This run uses the ASAP7 PDK with modified .lib files. The gates' delay, capacitance and power values were changed, so the results differ from those of the original ASAP7. The other PDK files (.lef, .gds, wire RC) are unchanged.

<file path="config.mk">
export PLATFORM = asap7
export DESIGN_NAME = gamma_cp_serializer
export DESIGN_NICKNAME = d
export VERILOG_FILES = /design/src/rtl/gamma_cp_serializer.sv
export SDC_FILE = /design/constraint.sdc
export NUM_CORES = 1
export LEC_CHECK = 0
export ABC_CLOCK_PERIOD_IN_PS = 510
export BUFFER_PORTS_ARGS = -buffer_cell BUFx2_ASAP7_75t_R
export CORE_MARGIN = 3
export CORE_UTILIZATION = 64
export CORNER = TC
export DETAILED_ROUTE_END_ITERATION = 8
export PLACE_DENSITY = 0.87
export SETUP_SLACK_MARGIN = 2.0
export SLEW_MARGIN = 20
export SYNTH_ARGS = -nofsm -noshare
export SYNTH_HDL_FRONTEND = slang
export SYNTH_SLANG_ARGS = --single-unit
export TC_NLDM_LIB_FILES = /design/modified/asap7sc7p5t_AO_RVT_TT_nldm_211120.lib /design/modified/asap7sc7p5t_INVBUF_RVT_TT_nldm_220122.lib /design/modified/asap7sc7p5t_OA_RVT_TT_nldm_211120.lib /design/modified/asap7sc7p5t_SIMPLE_RVT_TT_nldm_211120.lib /design/modified/asap7sc7p5t_SEQ_RVT_TT_nldm_220123.lib
</file>
<file path="constraint.sdc">
# times in ps, capacitances in fF
create_clock -name clk -period 510 [get_ports clk]
set_input_delay 25.5 -clock clk [delete_from_list [all_inputs] [get_ports clk]]
set_output_delay 25.5 -clock clk [all_outputs]
set_load 5 [all_outputs]
</file>
<file path="src/rtl/gamma_cp_serializer.sv">
// Parallel-pixel to serial-plane serializer feeding a serial-input gamma corrector.
// Optional macro GAMMA_SER_SYNCRST_EN adds a synchronous clear input sr.
module gamma_cp_serializer #(
  parameter int DATA_WIDTH  = 10,
  parameter int NUM_CP      = 3,
  parameter int CPSEL_WIDTH = 2
) (
  input  logic                   clk,
  input  logic                   rst,
`ifdef GAMMA_SER_SYNCRST_EN
  input  logic                   sr,
`endif
  input  logic                   ce,
  input  logic                   inpvalid,
  output logic                   inpready,
  input  logic [DATA_WIDTH-1:0]  din0,
  input  logic [DATA_WIDTH-1:0]  din1,
  input  logic [DATA_WIDTH-1:0]  din2,
  output logic                   outvalid,
  output logic [DATA_WIDTH-1:0]  dout,
  output logic [CPSEL_WIDTH-1:0] cpsel
);

  localparam int PW = 3 * DATA_WIDTH;

  if (!(NUM_CP == 2 || NUM_CP == 3) || CPSEL_WIDTH < 2) begin : g_param_err
    $error("gamma_cp_serializer: NUM_CP must be 2 or 3 and CPSEL_WIDTH >= 2");
  end

  typedef enum logic {ST_IDLE, ST_EMIT} state_t;

  logic sr_w;
`ifdef GAMMA_SER_SYNCRST_EN
  assign sr_w = sr;
`else
  assign sr_w = 1'b0;
`endif

  state_t                 state_q, state_d;
  logic [PW-1:0]          mem_q [2];
  logic [PW-1:0]          mem_d [2];
  logic                   rd_ptr_q, rd_ptr_d, wr_ptr_q, wr_ptr_d;
  logic [1:0]             count_q, count_d;
  logic [1:0]             plane_q, plane_d;
  logic                   outvalid_q, outvalid_d;
  logic [DATA_WIDTH-1:0]  dout_q, dout_d;
  logic [CPSEL_WIDTH-1:0] cpsel_q, cpsel_d;
  logic                   push, pop;

  // Ready is driven from registered count only; a same-cycle pop frees a slot next cycle.
  assign inpready = ce & ~rst & ~sr_w & (count_q != 2'd2);
  assign push     = inpvalid & inpready;

  always_comb begin
    state_d    = state_q;
    mem_d      = mem_q;
    rd_ptr_d   = rd_ptr_q;
    wr_ptr_d   = wr_ptr_q;
    count_d    = count_q;
    plane_d    = plane_q;
    outvalid_d = outvalid_q;
    dout_d     = dout_q;
    cpsel_d    = cpsel_q;
    pop        = 1'b0;
    if (ce) begin
      if (state_q == ST_EMIT) begin
        outvalid_d   = 1'b1;
        dout_d       = mem_q[rd_ptr_q][int'(plane_q) * DATA_WIDTH +: DATA_WIDTH];
        cpsel_d      = '0;
        cpsel_d[1:0] = plane_q;
        if (plane_q == 2'(NUM_CP - 1)) begin
          pop      = 1'b1;
          plane_d  = 2'd0;
          rd_ptr_d = ~rd_ptr_q;
        end else begin
          plane_d = plane_q + 2'd1;
        end
      end else begin
        outvalid_d = 1'b0;
      end
    end
    if (push) begin
      mem_d[wr_ptr_q] = {din2, din1, din0};
      wr_ptr_d        = ~wr_ptr_q;
    end
    case ({push, pop})
      2'b10:   count_d = count_q + 2'd1;
      2'b01:   count_d = count_q - 2'd1;
      default: count_d = count_q;
    endcase
    // EMIT exactly tracks a non-empty buffer, so a fresh pixel starts on the next edge.
    state_d = (count_d != 2'd0) ? ST_EMIT : ST_IDLE;
    if (sr_w) begin
      state_d    = ST_IDLE;
      rd_ptr_d   = 1'b0;
      wr_ptr_d   = 1'b0;
      count_d    = 2'd0;
      plane_d    = 2'd0;
      outvalid_d = 1'b0;
      dout_d     = '0;
      cpsel_d    = '0;
    end
  end

  always_ff @(posedge clk or posedge rst) begin
    if (rst) begin
      state_q    <= ST_IDLE;
      mem_q[0]   <= '0;
      mem_q[1]   <= '0;
      rd_ptr_q   <= 1'b0;
      wr_ptr_q   <= 1'b0;
      count_q    <= 2'd0;
      plane_q    <= 2'd0;
      outvalid_q <= 1'b0;
      dout_q     <= '0;
      cpsel_q    <= '0;
    end else begin
      state_q    <= state_d;
      mem_q      <= mem_d;
      rd_ptr_q   <= rd_ptr_d;
      wr_ptr_q   <= wr_ptr_d;
      count_q    <= count_d;
      plane_q    <= plane_d;
      outvalid_q <= outvalid_d;
      dout_q     <= dout_d;
      cpsel_q    <= cpsel_d;
    end
  end

  assign outvalid = outvalid_q;
  assign dout     = dout_q;
  assign cpsel    = cpsel_q;

endmodule

</file>
<file path="asap7_excerpts/config.mk">
# Excerpt of asap7/config.mk
# A value set with ?= is a default, which the design's own settings replace.
export DONT_USE_CELLS          = *x1p*_ASAP7* *xp*_ASAP7*
export DONT_USE_CELLS          += SDF* ICG*
export IO_PLACER_H             ?= M4
export IO_PLACER_V             ?= M5
export PLACE_DENSITY ?= 0.60
export MIN_ROUTING_LAYER       ?= M2
export MIN_CLK_ROUTING_LAYER   ?= M4
export MAX_ROUTING_LAYER       ?= M7
</file>
<file path="asap7_excerpts/tech.lef">
# Excerpt of asap7/lef/asap7_tech_1x_201209.lef
LAYER M1
  TYPE ROUTING ;
  DIRECTION VERTICAL ;
  PITCH 0.036 ;
  WIDTH 0.018 ;
END M1
LAYER M2
  TYPE ROUTING ;
  DIRECTION HORIZONTAL ;
  WIDTH 0.018 ;
  PITCH 0.045 0.036 ;
END M2
LAYER M3
  TYPE ROUTING ;
  DIRECTION VERTICAL ;
  PITCH 0.036 ;
  WIDTH 0.018 ;
END M3
LAYER M4
  TYPE ROUTING ;
  DIRECTION HORIZONTAL ;
  PITCH 0.048 ;
  WIDTH 0.024 ;
END M4
LAYER M5
  TYPE ROUTING ;
  DIRECTION VERTICAL ;
  PITCH 0.048 ;
  WIDTH 0.024 ;
END M5
LAYER M6
  TYPE ROUTING ;
  DIRECTION HORIZONTAL ;
  PITCH 0.064 ;
  WIDTH 0.032 ;
END M6
LAYER M7
  TYPE ROUTING ;
  DIRECTION VERTICAL ;
  PITCH 0.064 ;
  WIDTH 0.032 ;
  TYPE ROUTING ;
  DIRECTION VERTICAL ;
END M7
# Excerpt of asap7/lef/asap7sc7p5t_28_R_1x_220121a.lef
SITE asap7sc7p5t
  CLASS CORE ;
  SIZE 0.054 BY 0.270 ;
END asap7sc7p5t
</file>
<file path="asap7_excerpts/setRC.tcl">
# Excerpt of asap7/setRC.tcl
# Resistance in kohm and capacitance in fF, per um of wire. Final timing uses extracted values instead.
set_layer_rc -layer M2 -resistance 4.62311E-02 -capacitance 1.84542E-01
set_layer_rc -layer M3 -resistance 3.63251E-02 -capacitance 1.53955E-01
set_layer_rc -layer M4 -resistance 2.03083E-02 -capacitance 1.89434E-01
set_layer_rc -layer M5 -resistance 1.93005E-02 -capacitance 1.71593E-01
set_layer_rc -layer M6 -resistance 1.18619E-02 -capacitance 1.76146E-01
set_layer_rc -layer M7 -resistance 1.25311E-02 -capacitance 1.47030E-01
set_wire_rc -signal -resistance 3.23151E-02 -capacitance 1.73323E-01
set_wire_rc -clock -resistance 5.13971E-02 -capacitance 1.44549E-01
</file>
<file path="asap7_excerpts/modified/cells.lib">
/* modified .lib (not the original values) */
/* An excerpt, not the whole library; the values are the modified ones that the flow read. Cells:
   for some kinds of gate, the type with the most instances after synthesis. Some cells of the worst
   setup path after synthesis are included. Some of that path's arcs have their delay table, with
   only the index points near the path's slews and loads. Of an arc's conditions, only those that
   set its delay on the path are kept. Further tables are examples, with their first few index
   points only. All files have the units and conditions of the first. Other cells, attributes and
   tables are omitted. */
/* /design/modified/asap7sc7p5t_AO_RVT_TT_nldm_211120.lib (modified) */
library (asap7sc7p5t_AO_RVT_TT_nldm_211120) {
  delay_model : table_lookup;
  capacitive_load_unit (1,ff);
  leakage_power_unit : "1pW";
  time_unit : "1ps";
  voltage_unit : "1V";
  input_threshold_pct_fall : 50;
  input_threshold_pct_rise : 50;
  nom_voltage : 0.7;
  output_threshold_pct_fall : 50;
  output_threshold_pct_rise : 50;
  slew_lower_threshold_pct_fall : 10;
  slew_lower_threshold_pct_rise : 10;
  slew_upper_threshold_pct_fall : 90;
  slew_upper_threshold_pct_rise : 90;
  lu_table_template (delay_template_7x7_x1) {
    variable_1 : input_net_transition;
    variable_2 : total_output_net_capacitance;
  }
  cell (AO33x2_ASAP7_75t_R) {
    area : 0.1458;
    leakage_power () {
      value : 139.95;
    }
    pin (Y) {
      direction : output;
      function : "(A1 * A2 * A3) + (B1 * B2 * B3)";
      max_capacitance : 92.16;
      timing () {
        related_pin : "A1";
        timing_sense : positive_unate;
        timing_type : combinational;
        cell_rise (delay_template_7x7_x1) {
          index_1 ("5, 10, 20");
          index_2 ("1.44, 2.88");
          values ( \
            "27.0644, 31.235", \
            "28.3215, 32.4946", \
            "31.0054, 35.1725" \
          );
        }
      }
    }
    pin (A1) {
      direction : input;
      capacitance : 0.418784;
    }
    pin (A2) {
      direction : input;
      capacitance : 0.364621;
    }
    pin (A3) {
      direction : input;
      capacitance : 0.39284;
    }
    pin (B1) {
      direction : input;
      capacitance : 0.446629;
    }
    pin (B2) {
      direction : input;
      capacitance : 0.397705;
    }
    pin (B3) {
      direction : input;
      capacitance : 0.415679;
    }
  }
}
/* /design/modified/asap7sc7p5t_INVBUF_RVT_TT_nldm_220122.lib (modified) */
library (asap7sc7p5t_INVBUF_RVT_TT_nldm_211120) {
  lu_table_template (delay_template_7x7_x1) {
    variable_1 : input_net_transition;
    variable_2 : total_output_net_capacitance;
  }
  cell (BUFx2_ASAP7_75t_R) {
    area : 0.0729;
    leakage_power () {
      value : 96.8625;
    }
    pin (Y) {
      direction : output;
      function : "A";
      max_capacitance : 92.16;
    }
    pin (A) {
      direction : input;
      capacitance : 0.438109;
    }
  }
  cell (BUFx3_ASAP7_75t_R) {
    area : 0.08748;
    pin (Y) {
      direction : output;
      function : "A";
      max_capacitance : 92.16;
      timing () {
        related_pin : "A";
        timing_sense : positive_unate;
        timing_type : combinational;
        cell_fall (delay_template_7x7_x1) {
          index_1 ("40, 80");
          index_2 ("2.88, 5.76, 11.52, 23.04");
          values ( \
            "28.7241, 32.3528, 38.6484, 50.4605", \
            "36.9491, 40.7895, 47.3004, 59.2285" \
          );
        }
      }
    }
    pin (A) {
      direction : input;
      capacitance : 0.516264;
    }
  }
  cell (INVx1_ASAP7_75t_R) {
    area : 0.04374;
    leakage_power () {
      value : 32.7416;
    }
    pin (Y) {
      direction : output;
      function : "!A";
      max_capacitance : 46.08;
    }
    pin (A) {
      direction : input;
      capacitance : 0.582732;
    }
  }
  cell (INVx3_ASAP7_75t_R) {
    area : 0.0729;
    pin (Y) {
      direction : output;
      function : "!A";
      max_capacitance : 92.16;
      timing () {
        related_pin : "A";
        timing_sense : negative_unate;
        timing_type : combinational;
        cell_rise (delay_template_7x7_x1) {
          index_1 ("5, 10");
          index_2 ("23.04, 46.08, 92.16");
          values ( \
            "48.4274, 91.3395, 177.107", \
            "51.097, 93.9404, 179.607" \
          );
        }
      }
    }
    pin (A) {
      direction : input;
      capacitance : 1.66085;
    }
  }
}
/* /design/modified/asap7sc7p5t_OA_RVT_TT_nldm_211120.lib (modified) */
library (asap7sc7p5t_OA_RVT_TT_nldm_211120) {
  lu_table_template (delay_template_7x7_x1) {
    variable_1 : input_net_transition;
    variable_2 : total_output_net_capacitance;
  }
  power_lut_template (power_template_7x7_x1) {
    variable_1 : input_transition_time;
    variable_2 : total_output_net_capacitance;
  }
  cell (OA21x2_ASAP7_75t_R) {
    area : 0.10206;
    leakage_power () {
      value : 97.8021;
    }
    pin (Y) {
      direction : output;
      function : "(A1 * B) + (A2 * B)";
      max_capacitance : 92.16;
      timing () {
        related_pin : "B";
        timing_sense : positive_unate;
        timing_type : combinational;
        when : "(A1 * !A2)";
        cell_rise (delay_template_7x7_x1) {
          index_1 ("20, 40");
          index_2 ("1.44, 2.88, 5.76");
          values ( \
            "38.6056, 44.2208, 53.9844", \
            "44.8217, 50.5051, 60.3542" \
          );
        }
      }
      internal_power () {
        related_pin : "B";
        when : "(!A1 * A2)";
        rise_power (power_template_7x7_x1) {
          index_1 ("5, 10");
          index_2 ("1.44, 2.88");
          values ( \
            "0.193944, 0.203316", \
            "0.189809, 0.198899" \
          );
        }
      }
    }
    pin (A1) {
      direction : input;
      capacitance : 0.477028;
    }
    pin (A2) {
      direction : input;
      capacitance : 0.503006;
    }
    pin (B) {
      direction : input;
      capacitance : 0.492482;
    }
  }
}
/* /design/modified/asap7sc7p5t_SIMPLE_RVT_TT_nldm_211120.lib (modified) */
library (asap7sc7p5t_SIMPLE_RVT_TT_nldm_211120) {
  lu_table_template (delay_template_7x7_x1) {
    variable_1 : input_net_transition;
    variable_2 : total_output_net_capacitance;
  }
  power_lut_template (power_template_7x7_x1) {
    variable_1 : input_transition_time;
    variable_2 : total_output_net_capacitance;
  }
  cell (AND2x2_ASAP7_75t_R) {
    area : 0.08748;
    leakage_power () {
      value : 86.8759;
    }
    pin (Y) {
      direction : output;
      function : "(A * B)";
      max_capacitance : 92.16;
    }
    pin (A) {
      direction : input;
      capacitance : 0.420494;
    }
    pin (B) {
      direction : input;
      capacitance : 0.4579;
    }
  }
  cell (AND3x2_ASAP7_75t_R) {
    area : 0.10206;
    pin (Y) {
      direction : output;
      function : "(A * B * C)";
      max_capacitance : 92.16;
      timing () {
        related_pin : "B";
        timing_sense : positive_unate;
        timing_type : combinational;
        cell_rise (delay_template_7x7_x1) {
          index_1 ("160, 320");
          index_2 ("2.88, 5.76");
          values ( \
            "49.7116, 56.1195", \
            "62.109, 68.8709" \
          );
        }
      }
    }
    pin (A) {
      direction : input;
      capacitance : 0.513698;
    }
    pin (B) {
      direction : input;
      capacitance : 0.4792;
    }
    pin (C) {
      direction : input;
      capacitance : 0.508179;
    }
  }
  cell (NAND2x1_ASAP7_75t_R) {
    area : 0.08748;
    leakage_power () {
      value : 64.7772;
    }
    pin (Y) {
      direction : output;
      function : "(!A) + (!B)";
      max_capacitance : 46.08;
      internal_power () {
        related_pin : "B";
        rise_power (power_template_7x7_x1) {
          index_1 ("5, 10, 20");
          index_2 ("0.72, 1.44, 2.88");
          values ( \
            "0.259819, 0.270155, 0.278526", \
            "0.249598, 0.257695, 0.267062", \
            "0.239486, 0.245647, 0.254981" \
          );
        }
      }
    }
    pin (A) {
      direction : input;
      capacitance : 0.673324;
    }
    pin (B) {
      direction : input;
      capacitance : 0.673425;
    }
  }
  cell (NAND3x1_ASAP7_75t_R) {
    area : 0.16038;
    pin (Y) {
      direction : output;
      function : "(!A) + (!B) + (!C)";
      max_capacitance : 46.08;
      timing () {
        related_pin : "C";
        timing_sense : negative_unate;
        timing_type : combinational;
        cell_fall (delay_template_7x7_x1) {
          index_1 ("20, 40");
          index_2 ("0.72, 1.44, 2.88");
          values ( \
            "18.128, 21.522, 27.9195", \
            "21.6611, 25.4921, 32.5288" \
          );
        }
      }
    }
    pin (A) {
      direction : input;
      capacitance : 0.879634;
    }
    pin (B) {
      direction : input;
      capacitance : 0.857024;
    }
    pin (C) {
      direction : input;
      capacitance : 0.82144;
    }
  }
  cell (NOR2x1_ASAP7_75t_R) {
    area : 0.08748;
    leakage_power () {
      value : 30.3632;
    }
    pin (Y) {
      direction : output;
      function : "(!A * !B)";
      max_capacitance : 46.08;
      timing () {
        related_pin : "A";
        timing_sense : negative_unate;
        timing_type : combinational;
        cell_rise (delay_template_7x7_x1) {
          index_1 ("5, 10, 20");
          index_2 ("0.72, 1.44");
          values ( \
            "12.5348, 16.324", \
            "14.5655, 18.3847", \
            "17.7898, 22.0395" \
          );
        }
      }
    }
    pin (A) {
      direction : input;
      capacitance : 0.801088;
    }
    pin (B) {
      direction : input;
      capacitance : 0.813744;
    }
  }
  cell (OR3x1_ASAP7_75t_R) {
    area : 0.08748;
    leakage_power () {
      value : 72.1141;
    }
    pin (Y) {
      direction : output;
      function : "(A) + (B) + (C)";
      max_capacitance : 46.08;
      timing () {
        related_pin : "A";
        timing_sense : positive_unate;
        timing_type : combinational;
        cell_rise (delay_template_7x7_x1) {
          index_1 ("5, 10");
          index_2 ("0.72, 1.44, 2.88");
          values ( \
            "13.5708, 16.6923, 22.6243", \
            "15.28, 18.3956, 24.337" \
          );
        }
      }
    }
    pin (A) {
      direction : input;
      capacitance : 0.579679;
    }
    pin (B) {
      direction : input;
      capacitance : 0.542001;
    }
    pin (C) {
      direction : input;
      capacitance : 0.542281;
    }
  }
  cell (TIEHIx1_ASAP7_75t_R) {
    area : 0.04374;
    leakage_power () {
      value : 0.605015;
    }
    pin (H) {
      direction : output;
      function : "1";
    }
  }
  cell (XNOR2x2_ASAP7_75t_R) {
    area : 0.16038;
    leakage_power () {
      value : 144.288;
    }
    pin (Y) {
      direction : output;
      function : "(A * B) + (!A * !B)";
      max_capacitance : 92.16;
      timing () {
        related_pin : "A";
        timing_sense : positive_unate;
        timing_type : combinational;
        when : "B";
        cell_rise (delay_template_7x7_x1) {
          index_1 ("5, 10");
          index_2 ("1.44, 2.88, 5.76");
          values ( \
            "29.7177, 34.733, 43.3458", \
            "31.2845, 36.2992, 44.9137" \
          );
        }
      }
    }
    pin (A) {
      direction : input;
      capacitance : 0.661405;
    }
    pin (B) {
      direction : input;
      capacitance : 0.639437;
    }
  }
}
/* /design/modified/asap7sc7p5t_SEQ_RVT_TT_nldm_220123.lib (modified) */
library (asap7sc7p5t_SEQ_RVT_TT_nldm_220123) {
  lu_table_template (delay_template_7x7) {
    variable_1 : input_net_transition;
    variable_2 : total_output_net_capacitance;
  }
  power_lut_template (passive_power_template_7x1) {
    variable_1 : input_transition_time;
  }
  cell (DFFASRHQNx1_ASAP7_75t_R) {
    area : 0.37908;
    leakage_power () {
      value : 170.247;
    }
    pin (QN) {
      direction : output;
      function : "IQN";
      max_capacitance : 46.08;
      timing () {
        related_pin : "CLK";
        timing_sense : non_unate;
        timing_type : rising_edge;
        cell_rise (delay_template_7x7) {
          index_1 ("5, 10, 20");
          index_2 ("0.72, 1.44, 2.88");
          values ( \
            "69.2361, 76.238, 87.7522", \
            "71.5644, 78.5641, 90.086", \
            "76.0942, 83.1172, 94.6268" \
          );
        }
      }
    }
    pin (CLK) {
      direction : input;
      capacitance : 0.3194;
      internal_power () {
        when : "(!D * !RESETN * !SETN * !QN)";
        rise_power (passive_power_template_7x1) {
          index_1 ("5, 10");
          values ( \
            "0.288375, 0.285237" \
          );
        }
      }
    }
    pin (D) {
      direction : input;
      capacitance : 0.387559;
    }
    pin (RESETN) {
      direction : input;
      capacitance : 0.510455;
    }
    pin (SETN) {
      direction : input;
      capacitance : 0.74482;
    }
    ff (IQN,IQNN) {
      clear : "!SETN";
      clocked_on : "CLK";
      next_state : "!D";
      preset : "!RESETN";
    }
  }
}
</file>
Results with the modified .lib:
Cells and area after synthesis, for the excerpt's cell types.
Cells by type: NAND2x1 (count 91, area of all instances 7.961 um^2); DFFASRHQNx1 (count 80, area of all instances 30.326 um^2); OA21x2 (count 73, area of all instances 7.450 um^2); INVx1 (count 29, area of all instances 1.268 um^2); OR3x1 (count 13, area of all instances 1.137 um^2); BUFx2 (count 12, area of all instances 0.875 um^2); BUFx3 (count 10, area of all instances 0.875 um^2); AO33x2 (count 8, area of all instances 1.166 um^2); AND2x2 (count 8, area of all instances 0.700 um^2); XNOR2x2 (count 3, area of all instances 0.481 um^2); NAND3x1 (count 2, area of all instances 0.321 um^2); NOR2x1 (count 2, area of all instances 0.175 um^2); AND3x2 (count 1, area of all instances 0.102 um^2); INVx3 (count 1, area of all instances 0.073 um^2); TIEHIx1 (count 1, area of all instances 0.044 um^2); types not in the excerpt (13) (count 52, area of all instances 5.540 um^2); all cells (count 386, area of all instances 58.495 um^2).

Worst setup path after synthesis, arc by arc. OpenSTA, ideal clock, no wires.

Path kind: in2reg. Arrival at the input port: 25.5 ps.

Arc by arc: INVx3 (timing arc A to Y, transitions fall to rise, slew at the input 0.0 ps, fanout 82, load 41.80 fF, arc delay 80.7 ps, output arrival 106.2 ps); AND3x2 (timing arc B to Y, transitions rise to rise, slew at the input 175.5 ps, fanout 5, load 4.04 fF, arc delay 53.5 ps, output arrival 159.7 ps); NAND3x1 (timing arc C to Y, transitions rise to fall, slew at the input 25.1 ps, fanout 6, load 2.86 fF, arc delay 29.0 ps, output arrival 188.8 ps); BUFx3 (timing arc A to Y, transitions fall to fall, slew at the input 43.1 ps, fanout 10, load 6.73 fF, arc delay 34.1 ps, output arrival 222.8 ps); NAND2x1 (timing arc B to Y, transitions fall to rise, slew at the input 19.2 ps, fanout 1, load 0.49 fF, arc delay 18.2 ps, output arrival 241.0 ps); OA21x2 (timing arc B to Y, transitions rise to rise, slew at the input 29.0 ps, fanout 1, load 0.39 fF, arc delay 37.3 ps, output arrival 278.3 ps).

Data arrival time: 278.3 ps. Data required time: 481.2 ps. Slack: 202.9 ps.

Results with the modified .lib:
==> flow_metrics.py <==
metrics = {
    "timing": {
        "setup_viol": 0,
        "whs_ps": 2.97,
        "tightestPinTransition_ps": 178,
        "slew_headroom": 0.444,
        "worst_slack_ps": 120,
        "final-max-slew-violation-count": 0,
        "fmax_mhz": 2560,
        "rsz0062_at_grt": "false",
        "min_period_ps": 390,
        "finalCritPeriodShare": 0.765,
        "finalClockSkew_ps": 5.17,
        "setup_tns_ps": 0,
        "final-hold-violation-count": 0,
    },
    "pwr": {
        "p_per_area_nw_per_um2": 13000,
        "peakVddDrop_mv": 3.96,
        "p_leak_nw": 28.3,
    },
    "clocking": {
        "numCtsBuffers": 9,
        "cts_tree": "built",
        "cts-resized-gates": 0,
        "cts_root_buf": "BUFx2",
        "clk_pin_slew_ps": 28,
        "clkSinkCount": 80,
        "htree_num_levels": 3,
        "insertion_delay_ps": 57,
        "clk_path_buf_depth": 2,
    },
    "grt": {
        "top_usage_layer": "M2",
        "grt.overflow.total": 0,
        "grt_start_max_net_pins": 82,
        "use_m4": 0.0271,
        "grt_pass1_wl_um": 1860,
        "grt_usage": 0.0586,
        "grt_pass1_vias": 3682,
        "globalRoutem3Util": 0.109,
        "grtUsagem2": 0.129,
    },
    "worst_setup_path": {
        "crit_arrival_ps": 421,
        "crit_required_ps": 540,
        "timing.rr.start": "count_q[0]",
        "critPathMaxFanout": 60,
        "r2r-end": "mem_q[57]",
        "critPathCaptureType": "register",
        "reg2regPathDepth": 5,
        "crit_type": "reg -> reg",
        "ff2ff_setup_slack_ps": 120,
        "startpoint_type": "register",
    },
    "route": {
        "wl_m4_um": 157,
        "wl_m2_um": 410,
        "first_iter_violations": 73,
        "ant_nets": 0,
        "drc": 0,
        "wl_per_cell_um": 1.92,
        "drtPass1Iterations": 4,
        "routed_wl_um": 1180,
        "viasPerCell": 6.57,
        "num_vias": 4016,
        "dr_wl_m3_um": 546,
    },
    "yosys": {
        "ys_async_sr_fraction": 1.00,
        "seq_area_frac_synth": 0.518,
        "syn_area_um2": 58.5,
        "synth_warnings": 1,
        "syn_inst": 386,
        "ys.flop_type": "DFFASRHQNx1",
        "ys_seq_elements": 80,
        "syn-mean-instance-area_um2": 0.152,
        "ys_types": 28,
    },
    "cells_and_area": {
        "num-fill-cells": 423,
        "final_cell_mix": "91 x NAND2x1, 87 x BUFx2, 80 x DFFASRHQNx1, 80 x TIEHIx1, 73 x OA21x2",
        "area_growth_syn_to_layout_pct": 19.2,
        "num_antenna_cells": 0,
        "final_common_cell": "NAND2x1",
        "drive_above_1_share": 0.413,
        "fin_nets": 572,
    },
    "die": {
        "die_area_um2": 242,
        "core_um2": 87.2,
        "num_rows": 34,
        "die_h_um": 15.6,
        "start_util": 0.670,
        "die_w_um": 15.6,
        "io_pins": 48,
    },
    "worst_hold_path": {
        "hp-class": "in -> async",
    },
    "job": {
        "maxCapViolCount": 0,
    },
    "placement": {
        "dp.final_hpwl_um": 855,
        "preCtsSetupSlack_ps": 137,
        "routabilityCongestion": 0.557,
        "io_buffers": 47,
    },
    "run_status": {
        "status": "complete, no violations",
    },
}
## critical path: stages, from the launching register on
cell         delay, ps
DFFASRHQNx1        121
NAND2x2             52
NAND3x1             23
BUFx3               48
NAND2x1             47
OA21x2              44
## how the worst max path moves through the flow
stage	from	endpoint	slack (ps)	cells after the start
after floorplan	rst	mem_q[58]	203	6
after global placement	count_q[0]	mem_q[52]	144	5
after detailed placement	count_q[0]	mem_q[32]	137	5
after CTS	count_q[1]	mem_q[37]	138	5
after global routing	count_q[1]	mem_q[45]	108	6
final	count_q[0]	mem_q[57]	120	5
## cell usage after synthesis (4+ instances only)
cell | number | area share
OAI21x1 | 10 | 0.020
AND2x2 | 8 | 0.012
OR3x1 | 13 | 0.019
DFFASRHQNx1 | 80 | 0.52
OR2x2 | 10 | 0.015
INVx1 | 29 | 0.022
OA21x2 | 73 | 0.13
BUFx3 | 10 | 0.015
BUFx2 | 12 | 0.015
OA211x2 | 13 | 0.026
AO33x2 | 8 | 0.020
NAND2x1 | 91 | 0.14
AO21x1 | 4 | 0.0060
## state kept, by name, summed over array words and instances, names as in the netlist
register,cells
mem_q,60
dout,10
count_q,2
cpsel,2
plane_q,2
outvalid,1
rd_ptr_q,1
state_q,1
wr_ptr_q,1
## cell families after synthesis
| family | after synthesis | share of synthesized area |
|---|---|---|
| AOI/OAI and AO/OA | 109 | 0.202 |
| xor gates and xnor gates | 4 | 0.0112 |
| buffers and inverters | 57 | 0.0598 |
| DFF | 80 | 0.518 |
| other | 1 | 0.000748 |
| and+or+nand+nor | 135 | 0.208 |
## area by class of cell
cell class | instances | area, µm² | area share
repair buffers | 85 | 6.30 | 0.0903
clock inverters | 3 | 0.175 | 0.00251
multi-input cells | 248 | 24.6 | 0.353
clock buffers | 13 | 1.24 | 0.0178
inverters | 34 | 1.60 | 0.0230
flip-flops and latches | 80 | 30.3 | 0.435
well taps | 68 | 1.98 | 0.0284
tie cells | 80 | 3.50 | 0.0502
## through the flow
step | util | instance area [µm²] | power [mW] | std cells
2_1_floorplan | - | 62.0 | 0.771 | 465
3_3_place_gp | 0.757 | 66.1 | 0.818 | 564
3_5_place_dp | 0.757 | 66.1 | 0.825 | 564
4_1_cts | 0.799 | 69.7 | 0.908 | 610
5_1_grt | 0.799 | 69.8 | 0.939 | 611
6_report | 0.799 | 69.8 | 0.910 | 611
## power by group
part | total, mW | internal [mW] | leakage, nW | switching (mW)
sequential | 0.403 | 0.346 | 8.95 | 0.0575
combinational | 0.422 | 0.246 | 18.2 | 0.176
clock | 0.0850 | 0.0355 | 1.12 | 0.0494
## metal layers
layer  share of wire  vias up
M4              0.13       37
M7                 0        -
M6                 0        0
M3              0.46      291
M5             0.052        0
M1                 -     1499
M2              0.35     2189
## repair_timing
item / in CTS / in global routing
setup buffers: 0 / 0
endpoints found under the setup margin: 0 / 0
hold buffers: 30 / 1
hold endpoints to repair: 60 / 1
No activity file was read; power rests on OpenSTA's default activity.
